===== config.mk =====
export PLATFORM = ihp-sg13g2
export DESIGN_NAME = change_trace_fifo
export DESIGN_NICKNAME = d
export VERILOG_FILES = /design/src/rtl/change_trace_fifo.sv
export SDC_FILE = /design/constraint.sdc
export NUM_CORES = 1
export LEC_CHECK = 0
export BUFFER_PORTS_ARGS = -buffer_cell sg13g2_buf_2
export CAP_MARGIN = 30
export CORE_AREA = 25 25 211 214
export CTS_BUF_LIST = sg13g2_buf_16
export DETAILED_ROUTE_END_ITERATION = 6
export DIE_AREA = 0 0 236 239
export PLACE_DENSITY = 0.69
export SETUP_SLACK_MARGIN = 0.2
export SYNTH_ARGS = -nofsm -noshare
export SYNTH_HDL_FRONTEND = slang
export SYNTH_SLANG_ARGS = --single-unit

===== constraint.sdc =====
create_clock -name clk -period 1.8 [get_ports clk]
set_clock_uncertainty 0.2 [all_clocks]
set_input_delay 0.18 -clock clk [delete_from_list [all_inputs] [get_ports clk]]
set_output_delay 0.18 -clock clk [all_outputs]
set_load 0.01 [all_outputs]

===== src/rtl/change_trace_fifo.sv =====
// change_trace_fifo
//   Value-change recorder. Samples `watch` on every rising edge and logs a
//   timestamped record into a circular FIFO whenever the sample differs from
//   the previous one. The first edge after reset always logs a record
//   (first=1, ts=0), in the manner of $monitor.
//
// Ports
//   clk, rst         : clock, synchronous active-high reset
//   watch            : bus under observation
//   out_valid/ready  : consumer handshake for the head record
//   out_ts/value/first : head record fields (don't-care while !out_valid)
//   overflow         : sticky, a record was dropped since reset
//   drops            : dropped-record count, saturating
//   level            : FIFO occupancy
//   o_dbg_state      : FSM state (0 = PRIME, 1 = RUN)
//
// Handshake: a record transfers on a rising edge where out_valid && out_ready.
// out_* hold steady while out_valid && !out_ready; out_ready with
// out_valid=0 has no effect.

module change_trace_fifo #(
  parameter int W      = 3,
  parameter int DEPTH  = 8,
  parameter int TS_W   = 16,
  parameter int DROP_W = 8
) (
  input  logic                     clk,
  input  logic                     rst,
  input  logic [W-1:0]             watch,
  output logic                     out_valid,
  input  logic                     out_ready,
  output logic [TS_W-1:0]          out_ts,
  output logic [W-1:0]             out_value,
  output logic                     out_first,
  output logic                     overflow,
  output logic [DROP_W-1:0]        drops,
  output logic [$clog2(DEPTH):0]   level,
  output logic                     o_dbg_state
);

  localparam int PW = $clog2(DEPTH);
  localparam int LW = PW + 1;

  typedef enum logic {ST_PRIME = 1'b0, ST_RUN = 1'b1} state_t;

  state_t            r_state;
  logic [W-1:0]      r_prev;
  logic [TS_W-1:0]   r_ts;
  logic [PW-1:0]     r_wptr;
  logic [PW-1:0]     r_rptr;
  logic [LW-1:0]     r_level;
  logic              r_overflow;
  logic [DROP_W-1:0] r_drops;

  logic [TS_W-1:0]   r_mem_ts  [DEPTH];
  logic [W-1:0]      r_mem_val [DEPTH];
  logic [DEPTH-1:0]  r_mem_first;

  logic w_pop;
  logic w_push_req;
  logic w_room;
  logic w_push_ok;
  logic w_drop;
  logic w_first;

  assign w_first    = (r_state == ST_PRIME);
  assign w_pop      = (r_level != '0) && out_ready;
  // Case-inequality so an X/Z sample in simulation counts as a change only
  // when it really differs; synthesis reduces this to a plain compare.
  assign w_push_req = w_first || (watch !== r_prev);
  // A full FIFO still accepts when the head leaves on the same edge.
  assign w_room     = (r_level < LW'(DEPTH)) || w_pop;
  assign w_push_ok  = w_push_req && w_room;
  assign w_drop     = w_push_req && !w_room;

  // Storage carries no reset: contents are only observed through out_valid.
  always_ff @(posedge clk) begin
    if (!rst && w_push_ok) begin
      r_mem_ts[r_wptr]    <= r_ts;
      r_mem_val[r_wptr]   <= watch;
      r_mem_first[r_wptr] <= w_first;
    end
  end

  always_ff @(posedge clk) begin
    if (rst) begin
      r_state    <= ST_PRIME;
      r_prev     <= '0;
      r_ts       <= '0;
      r_wptr     <= '0;
      r_rptr     <= '0;
      r_level    <= '0;
      r_overflow <= 1'b0;
      r_drops    <= '0;
    end else begin
      r_state <= ST_RUN;
      r_prev  <= watch;
      r_ts    <= r_ts + 1'b1;
      if (w_push_ok) r_wptr <= r_wptr + 1'b1;
      if (w_pop)     r_rptr <= r_rptr + 1'b1;
      r_level <= r_level + LW'(w_push_ok) - LW'(w_pop);
      if (w_drop) begin
        r_overflow <= 1'b1;
        if (r_drops != '1) r_drops <= r_drops + 1'b1;
      end
    end
  end

  assign out_valid   = (r_level != '0);
  assign out_ts      = r_mem_ts[r_rptr];
  assign out_value   = r_mem_val[r_rptr];
  assign out_first   = out_valid && r_mem_first[r_rptr];
  assign overflow    = r_overflow;
  assign drops       = r_drops;
  assign level       = r_level;
  assign o_dbg_state = r_state;

endmodule


==> metrics.txt, run 1 <==
Root Buffer buf_16; Max Root-Sink Buffers 3; Synth Instances 654; Post-DP Area 0.0189 sq mm; Tot GR Track Use 0.0655; clk slew on worst S/H paths 0.02 ns; Final Hold Viols 0; H-Tree Depth 2; Leakage 992 nW; RSZ-0062 raised after global routing true; main combinational cell family by area after synthesis multiplexers; clock sinks 202; area growth from synthesis to layout 23.5%; final cell count without fillers 961; Post-synth top flop dfrbpq_1; critical path arrival 1.49 ns; Remaining DRCs 0; slowest CP cell nor3_2; die area 0.0564 sq mm; Worst EP required 1.73 ns; Syn Area/Cell 25.9 sq um; worst path cell trace xnor2_1 -> nand4_1 -> nand4_1 -> nor3_2 -> buf_4 -> mux2_1; switching fraction of total power 0.157; Netlist cell types 31; Net Sw Power 1.85 mW; Ports 41; routed wire length 27700 um; First DRT Iteration DRCs 261; final setup vio count 0; vias in the first global route 6040; setup TNS 0 ns; Cell Area, Synth 0.0170 sq mm; Ant. Diodes 0; Worst Setup End Kind flip-flop; Via Count 5483; most frequent cells after synthesis 202 x dfrbpq_1, 176 x mux2_1, 40 x mux4_1; first-pass GRT wire length 43300 um; slowest stage delay, CP 0.23 ns; Startpoint Class flip-flop; minimum clock period 1.57 ns; n_taps 0; normalized max-slew margin 0.899; sequential share of power 0.577; TritonRoute pass-1 iters 4; Detail Route Antenna Nets 0; vias per std cell 5.71; number of core rows 49; Die X 236 um; dpl hpwl 20200 um; Max-cap violations 0; hold path start rst; most numerous cell in the Yosys netlist dfrbpq_1; largest net degree at the start of global routing 9; port bufs 40; CTS buffer count 31; pwr/cell area 562 mW/mm^2; worst-skew pair later-pin latency 0.25 ns; Cell Int Power 9.92 mW; initial antenna violation count 0; GPL Wtd Cong 0.505; Initial Util 0.494; yosys warns 1; IR drop worst, VDD 3.95 mV; Synth area leaders dfrbpq_1 58%, mux2_1 19%, mux4_1 9.0%, buf_1 1.7%, nor2_1 1.7%; xor/xnor share of the synthesized area 0.0248; post-synthesis compound-gate area fraction 0.00771; simple-gate share of the synthesized area 0.0624; CP Class reg2reg; clock share of power 0.346; Max Fclk 0.638 GHz; nets 966; combinational share of power 0.077; Synth area leader dfrbpq_1; RR Startpoint r_prev[1]$_SDFF_PP0_; placed insts 901; origin of the worst setup path r_prev[1]$_SDFF_PP0_; Most common cell on crit path nand4_1; area share of the leading cell type in the synthesized netlist 0.584; Seq/Total Area, Yosys 0.584; CTS tree done; fin. max-slew vios 0; Core Region 0.0343 sq mm; CP Max Fanout 7; FF+latch count, synth 202; max-fanout violation count 0; Worst-Margin Slew 0.252 ns; multiplexer share of the synthesized area 0.278; fin crit share 0.870; routed len/inst 28.8 um; status complete, no violations; design area 0.0209 sq mm; chip height 239 um; grt ovf 0; Hold/Removal Path Class in2reg; ratio of cells with drive above 1 in the final layout 0.137
==> critical path, delay by kind of cell, from the launching register on <==
kind,cells,cell delay (ns)
mux,1,0.17
flops,1,0.17
simple gates,3,0.55
xor+xnor,1,0.15
buf+inv,1,0.20
==> power by group through the flow <==
stage          combinational (mW)  clock, mW  sequential, mW
2_1_floorplan               0.669          0            6.76
3_3_place_gp                0.841          0            6.82
3_5_place_dp                0.857          0            6.84
4_1_cts                     0.899       4.10            6.79
5_1_grt                     0.989       4.27            6.82
6_report                    0.907       4.07            6.79
==> cells in the final DEF (no fill, tap or decap), drive strengths merged, types with 3 or more instances in the layout <==
cell / instances
mux4: 40
nor4: 6
mux2: 176
dfrbpq: 202
a21oi: 7
buf: 168
dlygate4sd3: 5
nand4: 12
nand3: 9
xor2: 17
and4: 5
inv: 7
xnor2: 12
nor2: 40
nor3: 13
nor2b: 7
tiehi: 202
o21ai: 6
and2: 3
nand2: 19
==> kinds of logic after synthesis <==
group                  after synthesis
other                                1
multiplexers                       216
AO/OA/AOI/OAI                       14
flip-flops                         202
XOR/XNOR                            29
buffers and inverters               74
AND/OR/NAND/NOR                    118
==> layer usage <==
| metal | global-route usage | wire (um) | share of wire | vias to the layer above |
|---|---|---|---|---|
| Metal1 | - | - | - | 2957 |
| Metal2 | 0.159 | 14900 | 0.54 | 2467 |
| Metal3 | 0.107 | 12600 | 0.45 | 57 |
| Metal4 | 0 | 238 | 0.0086 | 2 |
| Metal5 | 0 | 5 | 0.00018 | - |
==> final timing paths <==
kind	to	slack [ns]	depth (start not counted)
max	r_mem_ts[3][13]$_DFFE_PP_	0.23	6
min	r_wptr[1]$_SDFFE_PP0P_	0.06	3
max reg2reg	r_mem_ts[3][13]$_DFFE_PP_	0.23	6
min reg2reg	r_mem_first[5]$_DFFE_PP_	0.09	2
==> what timing repair did <==
| action | CTS | global route |
|---|---|---|
| resized for setup | 19 | 26 |
| setup endpoints to repair | 124 | 122 |
| pin swaps | 5 | 3 |
| hold buffers | 5 | 0 |
| setup buffers | 10 | 11 |
| endpoints found under the hold margin | 5 | 0 |
==> area by class of cell <==
cell class / instances / area, sq um
fillers: 1605 / 13400
flip-flops and latches: 202 / 9900
multi-input cells: 377 / 6340
repair buffers: 139 / 1650
clock buffers: 34 / 1540
tie cells: 202 / 1470
inverters: 7 / 38.1
==> flip-flops by register name (all words and copies together), names as in the netlist, named ones only <==
| register | flops |
|---|---|
| r_mem_first | 8 |
| r_rptr | 3 |
| level | 4 |
| overflow | 1 |
| o_dbg_state | 1 |
| r_mem_val | 24 |
| r_prev | 3 |
| r_wptr | 3 |
| drops | 8 |
| r_mem_ts | 128 |
| r_ts | 16 |
==> per-stage QoR <==
| stage | worst slack, ns | hold WS (ns) | power, mW | utilization |
|---|---|---|---|---|
| floorplan | 0.327 | 0.0622 | 7.43 | - |
| global placement | 0.0333 | 0.0765 | 7.66 | 0.550 |
| detailed placement | -0.0113 | 0.0862 | 7.70 | 0.550 |
| CTS | 0.202 | 0.0347 | 11.8 | 0.603 |
| global route | 0.143 | 0.0517 | 12.1 | 0.610 |
| finish | 0.233 | 0.0562 | 11.8 | 0.610 |
(Power assumes the default switching activity.)
==> run 2, diff against run 1 <==
--- a/config.mk
+++ b/config.mk
@@ -5,12 +5,14 @@
 export SDC_FILE = /design/constraint.sdc
 export NUM_CORES = 1
 export LEC_CHECK = 0
+export ABC_AREA = 1
 export BUFFER_PORTS_ARGS = -buffer_cell sg13g2_buf_2
 export CAP_MARGIN = 30
-export CORE_AREA = 25 25 211 214
+export CORE_AREA = 25 25 210 213
 export CTS_BUF_LIST = sg13g2_buf_16
 export DETAILED_ROUTE_END_ITERATION = 6
-export DIE_AREA = 0 0 236 239
+export DIE_AREA = 0 0 235 238
+export GPL_TIMING_DRIVEN = 0
 export PLACE_DENSITY = 0.69
 export SETUP_SLACK_MARGIN = 0.2
 export SYNTH_ARGS = -nofsm -noshare
==> run 2 against run 1 <==
The flow now finishes with violations (hold timing, setup timing). Worst setup slack worse by 0.26 ns. Final area up 20%. Cell count increased by 53%. Area after synthesis shrank 0.47%. Largest power group unchanged.
==> metrics.txt, run 2 <==
fin crit share 1.01; clock sinks 202; port bufs 40; Synth area leaders dfrbpq_1 59%, o21ai_1 15%, nand2_1 7.9%, nor2_1 3.2%, buf_1 2.9%; Metal4 Routed Length 3790 um; largest net degree at the start of global routing 9; register with the most flip-flops r_mem_ts; Die X 235 um; pwr/cell area 489 mW/mm^2; Max Fclk 0.549 GHz; highest metal used Metal5; Netlist cell types 24; Post-synth top flop dfrbpq_1; vias in the first global route 8063; Fill cells 1360; RSZ-0062 raised after global routing true; H-Tree Depth 2; Core Region 0.0341 sq mm; worst hold slack -0.00228 ns; n_taps 0; normalized max-slew margin 0.886; max-fanout violation count 0; most numerous cell in the Yosys netlist o21ai_1; critical path arrival 1.72 ns; worst hold path stage count 4; routed len/inst 30.7 um; crit path buf inv count 10; Reg area 0.00990 sq mm; Routed Metal3 length 17400 um; Post-DP Area 0.0192 sq mm; dpl ws -0.542 ns; die area 0.0559 sq mm; worst-skew pair later-pin latency 0.25 ns; Ports 41; Cell Area, Synth 0.0169 sq mm; Synth Instances 1039; Detail Route Antenna Nets 0; chip height 238 um; design area 0.0250 sq mm; first-pass GRT wire length 57900 um; minimum clock period 1.82 ns; Synth area leader dfrbpq_1; clk slew on worst S/H paths 0.02 ns; CP Depth 16; Initial Util 0.494; area growth from synthesis to layout 48.4%; Remaining DRCs 0; Max-cap violations 0; largest registers r_mem_ts x128, r_mem_val x24, r_ts x16; IR drop worst, VDD 6.21 mV; most common cell after layout, fill and taps aside o21ai_1; R2R cell count 16; Util after Layout 0.733; yosys warns 1; grt ovf 0; worst path cell trace buf_2 -> inv_1 -> buf_4 -> nand2_1 -> nand4_1 -> buf_2 -> nand2_2 -> nor2b_1 -> buf_2 -> buf_2 -> nand3_1 -> buf_4 -> buf_1 -> buf_8 -> buf_8 -> o21ai_1; multi-input combinational cell area 0.00640 sq mm; placed insts 1355; nets 1479; Root Buffer buf_16; Seq/Total Area, Yosys 0.587; Max Root-Sink Buffers 3; CP Class in2reg; Top delay family on crit path buffers and inverters; Largest register FFs 128; FF+latch count, synth 202; final cell count without fillers 1474; Power Total 12.3 mW; area share of the leading cell type in the synthesized netlist 0.587; routed wire length 45300 um; CTS buffer count 31; final setup vio count 4; Worst EP required 1.70 ns; fin. max-slew vios 0; setup TNS -0.0519 ns; GPL Wtd Cong 0.483; most frequent cells after synthesis 287 x o21ai_1, 202 x dfrbpq_1, 184 x nand2_1; Most common cell on crit path buf_2; Via Count 9008; ratio of cells with drive above 1 in the final layout 0.251; slowest CP cell buf_4; Hold/Removal Path Class in2reg; Ant. Diodes 0; First DRT Iteration DRCs 757; Worst Setup End Kind flip-flop; failing checks hold timing, setup timing; Final Hold Viols 1; Syn Area/Cell 16.2 sq um; setup ws final -0.0217 ns; number of core rows 49; CP Max Fanout 8; most frequent cells in the layout 287 x o21ai_1, 202 x tiehi, 197 x dfrbpq_1; initial antenna violation count 0; Startpoint Class input pin; dpl hpwl 28200 um; Register-to-Register Setup Slack -0.01 ns; TritonRoute pass-1 iters 5; Worst-Margin Slew 0.286 ns; Leakage 811 nW; CTS tree done; status finished with violations; Tot GR Track Use 0.0897; # hold bufs at CTS 1; slowest stage delay, CP 0.20 ns; vias per std cell 6.11; DRT Metal2 WL 24100 um
==> run 2: cell count changes in the layout (fill, tap and decap cells not counted), moves of 46 or more <==
cell     before  now
buf_16       36   82
buf_8        19   74
inv_1         7   75
mux2_1      176   18
nand2_1      17   83
nand2_2       2  104
o21ai_1       6  287
==> run 2: final cells by class <==
class                      count  share of cell area
sequential                   202               0.396
multi-input combinational    680               0.256
timing repair buffer         200               0.153
clock buffer                  34              0.0616
tie                          202              0.0586
buffer                        74              0.0564
inverter                      82              0.0192
==> run 2: where the power goes <==
group | switching [mW] | internal (mW) | total (mW)
registers | 0.175 | 6.58 | 6.75
logic | 0.731 | 0.612 | 1.34
clock network | 1.41 | 2.75 | 4.16
==> run 2: kinds of logic (layout without fill, tap and decap cells) <==
logic type             count (synthesis)  count (layout)  synth area share
AO/OA/AOI/OAI                        343             343             0.186
XOR/XNOR                               3               3           0.00258
buffers and inverters                156             390            0.0600
flip-flops                           202             202             0.587
multiplexers                          19              19            0.0204
other                                  1             202          0.000430
AND/OR/NAND/NOR                      315             315             0.144
==> run 2: worst paths after layout <==
| path | start | end |
|---|---|---|
| min | out_ready | overflow$_SDFFE_PP0P_ |
| max | watch[0] | r_mem_ts[1][4]$_DFFE_PP_ |
| min reg2reg | r_ts[0]$_SDFF_PP0_ | r_ts[0]$_SDFF_PP0_ |
| max reg2reg | o_dbg_state$_DFF_P_ | r_mem_ts[1][4]$_DFFE_PP_ |
==> run 2: layer usage <==
| metal | up-vias | track usage |
|---|---|---|
| Metal3 | 505 | 0.137 |
| Metal1 | 4299 | - |
| Metal2 | 4198 | 0.227 |
| Metal4 | 6 | 0.00399 |
| Metal5 | - | 0 |
==> run 2: repair_timing <==
| item | in CTS | in global routing |
|---|---|---|
| endpoints found under the hold margin | 2 | 1 |
| setup endpoints to repair | 198 | 193 |
| setup buffers | 45 | 39 |
| gates resized for setup | 288 | 216 |
| pin swaps | 27 | 31 |
==> run 2: tightest hold or removal path, delay by kind of cell <==
family,cells,cell delay (ns)
compound gates,1,0.06
buf+inv,1,0.06
simple gates,2,0.11
==> run 3, diff against run 2 <==
--- a/config.mk
+++ b/config.mk
@@ -14,7 +14,6 @@
 export DIE_AREA = 0 0 235 238
 export GPL_TIMING_DRIVEN = 0
 export PLACE_DENSITY = 0.69
-export SETUP_SLACK_MARGIN = 0.2
 export SYNTH_ARGS = -nofsm -noshare
 export SYNTH_HDL_FRONTEND = slang
 export SYNTH_SLANG_ARGS = --single-unit
==> run 3 against run 2 <==
The flow now finishes without violations. Fmax increased by 3.2%. Sequential power decreased by 0.6%. Non-clock buffer count decreased by 66.
==> metrics.txt, run 3 (synthesized netlist as in run 2, its figures left out) <==
slowest CP cell dfrbpq_2; Leakage 911 nW; TritonRoute pass-1 iters 4; vias per std cell 5.66; Startpoint Class flip-flop; Initial Util 0.494; number of core rows 49; Metal4 Routed Length 1860 um; Util after Layout 0.638; max-fanout violation count 0; crit path buf inv count 6; Largest register FFs 128; multi-input combinational cell area 0.00598 sq mm; IR drop worst, VDD 8.17 mV; Max Fclk 0.567 GHz; minimum clock period 1.76 ns; critical path arrival 1.38 ns; vias in the first global route 7649; CTS tree done; Fill cells 1717; Most common cell on crit path buf_16; normalized max-slew margin 0.895; Max Root-Sink Buffers 3; register with the most flip-flops r_mem_ts; clock sinks 202; Tot GR Track Use 0.0820; Routed Metal3 length 15600 um; worst path cell trace inv_4 -> buf_8 -> buf_16 -> buf_16 -> buf_16 -> o21ai_1 -> o21ai_1 -> mux2_2 -> buf_8; clk slew on worst S/H paths 0.02 ns; Max-cap violations 0; first-pass GRT wire length 53000 um; First DRT Iteration DRCs 414; Power Total 11.8 mW; GPL Wtd Cong 0.483; worst-skew pair later-pin latency 0.25 ns; routed wire length 36100 um; routed len/inst 25.6 um; nets 1413; initial antenna violation count 0; pwr/cell area 542 mW/mm^2; Hold/Removal Path Class in2reg; Final Hold Viols 0; worst hold slack 0.0281 ns; dpl hpwl 28200 um; die area 0.0559 sq mm; Ant. Diodes 0; Root Buffer buf_16; Die X 235 um; final setup vio count 0; Remaining DRCs 0; chip height 238 um; largest net degree at the start of global routing 9; CP Class reg2out; Worst Setup End Kind output port; Reg area 0.00990 sq mm; ratio of cells with drive above 1 in the final layout 0.120; fin crit share 0.980; Ports 41; CTS buffer count 31; port bufs 40; Core Region 0.0341 sq mm; fin. max-slew vios 0; RSZ-0062 raised after global routing true; most frequent cells in the layout 287 x o21ai_1, 202 x tiehi, 198 x dfrbpq_1; largest registers r_mem_ts x128, r_mem_val x24, r_ts x16; Detail Route Antenna Nets 0; slowest stage delay, CP 0.23 ns; Worst-Margin Slew 0.263 ns; grt ovf 0; H-Tree Depth 2; Via Count 7965; status complete, no violations; most common cell after layout, fill and taps aside o21ai_1; area growth from synthesis to layout 29.0%; CP Max Fanout 8; DRT Metal2 WL 18600 um; Top delay family on crit path buffers and inverters; Worst EP required 1.42 ns; n_taps 0
run 3: path summary, 6_finish.rpt:
check | startpoint | to | slack (ns) | cells after the start
max reg2reg | o_dbg_state$_DFF_P_ | r_mem_ts[3][0]$_DFFE_PP_ | 0.06 | 13
max | flip-flop | out_value[0] | 0.04 | 9
min reg2reg | r_mem_ts[3][12]$_DFFE_PP_ | r_mem_ts[3][12]$_DFFE_PP_ | 0.09 | 2
min | rst | level[3]$_SDFF_PP0_ | 0.03 | 4
run 3: timing repair:
action,in CTS,in global routing
pin swaps,12,24
setup buffers,12,9
cloned,0,0
gates resized for setup,76,69
hold endpoints to repair,2,0
endpoints found under the setup margin,174,147
hold buffers,2,0
run 3: cell type report:
cell class / instances / area share
buffer: 71 / 0.0350
tie: 202 / 0.0673
timing repair buffer: 137 / 0.0757
sequential: 202 / 0.455
clock buffer: 34 / 0.0708
multi-input combinational: 680 / 0.275
inverter: 82 / 0.0217
run 3: routing by layer:
| metal | global-route usage | part of all wire | vias up |
|---|---|---|---|
| Metal5 | 0 | 0.00064 | - |
| Metal2 | 0.200 | 0.51 | 3569 |
| Metal3 | 0.132 | 0.43 | 243 |
| Metal4 | 0.00307 | 0.051 | 2 |
| Metal1 | - | - | 4151 |
run 3: metrics by stage:
step / setup TNS (ns) / instances / setup WS, ns / cell area, sq um
3_5_place_dp: -56.03 / 1355 / -0.542 / 19200
6_report: 0 / 1408 / 0.0356 / 21800
2_1_floorplan: 0 / 1240 / 0.285 / 18300
5_1_grt: -1.19 / 1408 / -0.0598 / 21800
4_1_cts: 0 / 1400 / 0.00399 / 21200
3_3_place_gp: -8.04 / 1280 / -0.179 / 18700
run 3: power breakdown:
group / switching (mW) / internal (mW)
clock network: 1.34 / 2.74
registers: 0.139 / 6.58
logic: 0.603 / 0.392
total: 2.08 / 9.71
run 3: tightest hold or removal path, cell delays in order:
cell     delay [ns]
buf_2          0.06
buf_1          0.10
a21o_1         0.08
a21oi_1        0.03
